`config.mk`:
```
export PLATFORM = asap7
export DESIGN_NAME = pipeline_stall_ctrl
export DESIGN_NICKNAME = d
export VERILOG_FILES = /design/src/rtl/pipeline_stall_ctrl.sv
export SDC_FILE = /design/constraint.sdc
export NUM_CORES = 1
export LEC_CHECK = 0
export BUFFER_PORTS_ARGS = -buffer_cell BUFx4_ASAP7_75t_R
export CAP_MARGIN = 20
export CORE_MARGIN = 3
export CORE_UTILIZATION = 45
export CORNER = WC
export CTS_CLUSTER_SIZE = 40
export DETAILED_ROUTE_END_ITERATION = 6
export PLACE_DENSITY = 0.77
export SYNTH_ARGS = -nofsm -noshare
export SYNTH_HDL_FRONTEND = slang
export SYNTH_SLANG_ARGS = --single-unit
```
`constraint.sdc`:
```
# times in ps, capacitances in fF
create_clock -name clk_i -period 800 [get_ports clk_i]
set_input_delay 80 -clock clk_i [delete_from_list [all_inputs] [get_ports clk_i]]
set_output_delay 80 -clock clk_i [all_outputs]
set_load 5 [all_outputs]
```
`src/rtl/pipeline_stall_ctrl.sv`:
```
// pipeline_stall_ctrl: owns the PC, the IF/ID register and the control half of
// the ID/EX register. It applies the hazard unit's keep, bubble and branch-flush
// requests to them, counts stalls and flushes, and flags inconsistent stall
// requests. Every output is registered, so no input reaches an output combinationally.
module pipeline_stall_ctrl #(
    parameter int              DATA_WIDTH = 32,
    parameter int              CTRL_WIDTH = 12,
    parameter logic [DATA_WIDTH-1:0] PC_RESET = '0,
    parameter int              CNT_WIDTH  = 16
) (
    input  logic                  clk_i,
    input  logic                  rst_n_i,
    input  logic                  pc_keep_i,
    input  logic                  IF_ID_keep_i,
    input  logic                  ID_EX_zero_i,
    input  logic                  branch_taken_i,
    input  logic [DATA_WIDTH-1:0] branch_target_i,
    input  logic [DATA_WIDTH-1:0] imem_instr_i,
    input  logic [CTRL_WIDTH-1:0] ID_ctrl_i,
    output logic [DATA_WIDTH-1:0] pc_o,
    output logic [DATA_WIDTH-1:0] IF_ID_pc_o,
    output logic [DATA_WIDTH-1:0] IF_ID_instr_o,
    output logic                  IF_ID_valid_o,
    output logic [CTRL_WIDTH-1:0] ID_EX_ctrl_o,
    output logic                  ID_EX_valid_o,
    output logic [CNT_WIDTH-1:0]  stall_cnt_o,
    output logic [CNT_WIDTH-1:0]  flush_cnt_o,
    output logic                  keep_err_o
);

    logic [DATA_WIDTH-1:0] r_pc;
    logic [DATA_WIDTH-1:0] r_if_id_pc;
    logic [DATA_WIDTH-1:0] r_if_id_instr;
    logic                  r_if_id_valid;
    logic [CTRL_WIDTH-1:0] r_id_ex_ctrl;
    logic                  r_id_ex_valid;
    logic [CNT_WIDTH-1:0]  r_stall_cnt;
    logic [CNT_WIDTH-1:0]  r_flush_cnt;
    logic                  r_keep_err;

    logic                  w_stall;
    logic                  w_flush;
    logic                  w_bubble;
    logic                  w_keep_mismatch;
    logic [DATA_WIDTH-1:0] w_pc_plus4;

    // A half-asserted keep request is treated as a full stall, so the PC and
    // IF/ID always stay in step. A branch seen during a stall is ignored
    // because ID re-presents it once its operands are valid.
    assign w_stall         = pc_keep_i | IF_ID_keep_i;
    assign w_flush         = branch_taken_i & ~w_stall;
    assign w_bubble        = ID_EX_zero_i | w_stall | ~r_if_id_valid;
    assign w_keep_mismatch = (pc_keep_i != IF_ID_keep_i) | (pc_keep_i != ID_EX_zero_i);
    assign w_pc_plus4      = r_pc + DATA_WIDTH'(4);   // wraps modulo 2^DATA_WIDTH

    // PC: hold on stall, redirect on a taken branch, otherwise advance sequentially
    always_ff @(posedge clk_i or negedge rst_n_i) begin
        if (!rst_n_i) begin
            r_pc <= PC_RESET;
        end else if (w_stall) begin
            r_pc <= r_pc;
        end else if (branch_taken_i) begin
            r_pc <= branch_target_i;
        end else begin
            r_pc <= w_pc_plus4;
        end
    end

    // IF/ID: hold on stall, flush on a taken branch, otherwise capture the fetch
    always_ff @(posedge clk_i or negedge rst_n_i) begin
        if (!rst_n_i) begin
            r_if_id_pc    <= '0;
            r_if_id_instr <= '0;
            r_if_id_valid <= 1'b0;
        end else if (w_stall) begin
            r_if_id_pc    <= r_if_id_pc;
            r_if_id_instr <= r_if_id_instr;
            r_if_id_valid <= r_if_id_valid;
        end else if (branch_taken_i) begin
            r_if_id_pc    <= '0;
            r_if_id_instr <= '0;
            r_if_id_valid <= 1'b0;
        end else begin
            r_if_id_pc    <= w_pc_plus4;
            r_if_id_instr <= imem_instr_i;
            r_if_id_valid <= 1'b1;
        end
    end

    // ID/EX control: never holds; a stall or an empty ID slot drains EX as a bubble
    always_ff @(posedge clk_i or negedge rst_n_i) begin
        if (!rst_n_i) begin
            r_id_ex_ctrl  <= '0;
            r_id_ex_valid <= 1'b0;
        end else if (w_bubble) begin
            r_id_ex_ctrl  <= '0;
            r_id_ex_valid <= 1'b0;
        end else begin
            r_id_ex_ctrl  <= ID_ctrl_i;
            r_id_ex_valid <= 1'b1;
        end
    end

    // Saturating stall and flush counters
    always_ff @(posedge clk_i or negedge rst_n_i) begin
        if (!rst_n_i) begin
            r_stall_cnt <= '0;
            r_flush_cnt <= '0;
        end else begin
            if (w_stall && (r_stall_cnt != {CNT_WIDTH{1'b1}})) begin
                r_stall_cnt <= r_stall_cnt + CNT_WIDTH'(1);
            end
            if (w_flush && (r_flush_cnt != {CNT_WIDTH{1'b1}})) begin
                r_flush_cnt <= r_flush_cnt + CNT_WIDTH'(1);
            end
        end
    end

    // Sticky flag: the three stall request lines disagreed at some point
    always_ff @(posedge clk_i or negedge rst_n_i) begin
        if (!rst_n_i) begin
            r_keep_err <= 1'b0;
        end else if (w_keep_mismatch) begin
            r_keep_err <= 1'b1;
        end
    end

    assign pc_o          = r_pc;
    assign IF_ID_pc_o    = r_if_id_pc;
    assign IF_ID_instr_o = r_if_id_instr;
    assign IF_ID_valid_o = r_if_id_valid;
    assign ID_EX_ctrl_o  = r_id_ex_ctrl;
    assign ID_EX_valid_o = r_id_ex_valid;
    assign stall_cnt_o   = r_stall_cnt;
    assign flush_cnt_o   = r_flush_cnt;
    assign keep_err_o    = r_keep_err;

endmodule

```
==> results.toml <==
[sta]
skew_ps = 9.18
slew_violations = 0
period_share_pct = 77.2
max_clock_freq_mhz = 1620
slew_headroom_pct = 21.9
hold_violations = 1
finalCriticalPeriod_ps = 617
rsz0062_at_grt = "false"
setup_viol = 0
setup_tns_ps = 0
worst_hold_slack_ps = -0.0455
tightest_slew_ps = 250

[cts]
cts_setup_buffers = 0
cts.clk_slew.worst_paths_ps = 25
clk_latency_ps = 125
cts_resized = 0
cts-root-buf = "BUFx4"
clock_sinks = 143
clk_path_buf_depth = 2
htree_levels = 4
cts_tree = "built"
cts_inserted_buffers = 17

[power]
vdd_ir_drop_max_mv = 1.43
p_per_area_mw_per_mm2 = 4000
power.leakage_nw = 1480

[synthesis]
synth_ff_type = "DFFASRHQNx1"
netlist_area_um2 = 103
async_flop_share_pct = 100
synth_top_area_cell = "DFFASRHQNx1"
synth.distinct_cells = 31
yosysSeqAreaShare_pct = 52.5
syn-mean-instance-area_um2 = 0.146
ys_top_cells_by_area = "DFFASRHQNx1 53%, INVx1 6.4%, AO21x1 4.4%"
ys_seq_elements = 143
yosysWarnings = 1
synth_top_area_share_pct = 52.5
netlist_instances = 705

[setup_path]
cpPeakStageDelay_ps = 128
rr_endpoint = "pc_o[29]"
crit_top_cell = "OR5x1"
cpMaxStageDelayCell = "OR3x1"
end_kind = "register"
rr_startpoint = "pc_o[2]"
arrival_ps = 728
reg2reg_slack_ps = 183
critPathCapture = "pc_o[29]"
path_cells = "OR5x1 -> OR3x1 -> OR5x1 -> XNOR2x1 -> AO222x2"
path_class = "register to register"
critPathLaunchType = "register"
rr_worst_depth = 5
cp_max_fo = 17
worst_ep_required_time_ps = 911
cp-startpoint = "pc_o[2]"

[placement]
place_congestion = 0.554
port_buffers = 224
dpl.cell_count = 1137
place_hpwl_um = 2240
dpl_cell_area_um2 = 132

[final_layout]
final_area_um2 = 140
layout-drive-gt1-share_pct = 35.5
mostFrequentLayoutCell = "BUFx4"
nFillCells = 1207
fin_cells = 1192
nets = 1151
layout_common_cells = "224 x BUFx4, 149 x INVx1, 143 x DFFASRHQNx1, 143 x TIEHIx1, 52 x AO21x1"
n_antenna_cell = 0
area_delta_synth_final_pct = 35.5

[global_route]
grt_start_max_net_pins = 86
overflow = 0
grt_pass1_vias = 7387
grt_pass1_wl_um = 4300
grtUsageTotal_pct = 7.66

[outcome]
violations = "hold timing"
outcome = "finished with violations"

[detailed_routing]
drc = 0
viasPerCell = 6.67
ant_nets = 0
via_count = 7955
firstDrtPassIters = 4
drt_iter0_drc = 227
drt-total-wl_um = 2900
routedWlPerCell_um = 2.43

[floorplan]
row_count = 55
coreArea_um2 = 224
die_x_um = 21.1
floorplan.die_area_um2 = 447
dieHeight_um = 21.1
start_util_pct = 46.1
io_pins = 225

[worst_hold_path]
hp-class = "input port to async pin"

[flow_run]
drv_cap = 0
-- cell usage after synthesis, drive strengths merged, types with 13 or more instances --
cell,number
AND2,30
AND3,39
AO21,52
AO22,23
AO32,13
BUF,50
DFFASRHQN,143
INV,150
NOR2,14
OAI21,24
OR2,19
OR3,35
OR4,26
XNOR2,29
-- cell families (layout without fill, tap and decap cells) --
family	count (synthesis)	count (layout)	share of synthesized area, %
AO/OA/AOI/OAI	151	151	16.8
flip-flops	143	143	52.5
AND/OR/NAND/NOR	180	180	16.0
XOR/XNOR	30	30	4.69
other	1	143	0.0424
buffers and inverters	200	435	9.91
-- cell type report --
class | instances | area [µm²] | share of cell area, %
Inverter | 150 | 6.58 | 4.71
Timing Repair Buffer | 253 | 25.1 | 17.9
Multi-Input combinational cell | 361 | 38.7 | 27.7
Sequential cell | 143 | 54.2 | 38.8
Tie cell | 143 | 6.25 | 4.48
Clock buffer | 20 | 3.89 | 2.79
Clock inverter | 12 | 1.84 | 1.31
Tap cell | 110 | 3.21 | 2.30
-- worst max-delay path, delay by kind of cell, from the launching register on --
family	cells	cell delay (ps)
simple gates	3	364
flops	1	127
compound gates	1	65
xor+xnor	1	44
-- sequential cells by signal, indices dropped and copies added, names as in the netlist --
signal / flops
IF_ID_pc_o: 32
flush_cnt_o: 16
stall_cnt_o: 16
IF_ID_valid_o: 1
keep_err_o: 1
pc_o: 32
ID_EX_ctrl_o: 12
ID_EX_valid_o: 1
IF_ID_instr_o: 32
-- report_power, final --
| part | internal, mW | switching (mW) |
|---|---|---|
| Sequential | 0.168 | 0.0272 |
| Combinational | 0.0936 | 0.111 |
| Clock | 0.0860 | 0.0716 |
-- how the worst min path moves through the flow --
stage / from / end / slack [ps] / depth (start not counted)
final: rst_n_i / IF_ID_pc_o[31] / -0.05 / 2
after floorplan: rst_n_i / ID_EX_ctrl_o[0] / 52 / 0
after CTS: branch_target_i[12] / pc_o[12] / 0.3 / 2
after detailed placement: keep_err_o / keep_err_o / 81 / 1
after global routing: branch_target_i[19] / pc_o[19] / 0.2 / 2
after global placement: keep_err_o / keep_err_o / 82 / 1
-- per-stage QoR --
| step | util [%] | setup WS (ps) | hold WS [ps] | power [mW] |
|---|---|---|---|---|
| 2_1_floorplan | - | 290 | 51.8 | 0.329 |
| 3_3_place_gp | 59.2 | 204 | 81.9 | 0.404 |
| 3_5_place_dp | 59.2 | 194 | 81.5 | 0.405 |
| 4_1_cts | 62.2 | 186 | 0.285 | 0.564 |
| 5_1_grt | 62.5 | 170 | 0.152 | 0.578 |
| 6_report | 62.5 | 183 | -0.0455 | 0.559 |
-- metal layers --
layer / vias to the layer above / wire length [µm] / track usage [%]
M1: 2909 / - / -
M2: 4331 / 892 / 14.0
M3: 544 / 1290 / 14.0
M4: 171 / 433 / 5.59
M5: 0 / 280 / 4.56
M6: 0 / 0 / 0
M7: - / 0 / 0
-- repair_timing --
item	in CTS	in global routing
hold endpoints to repair	99	7
hold buffers	16	7
setup endpoints to repair	0	0
Note: power is estimated with default switching activity, not from simulation.
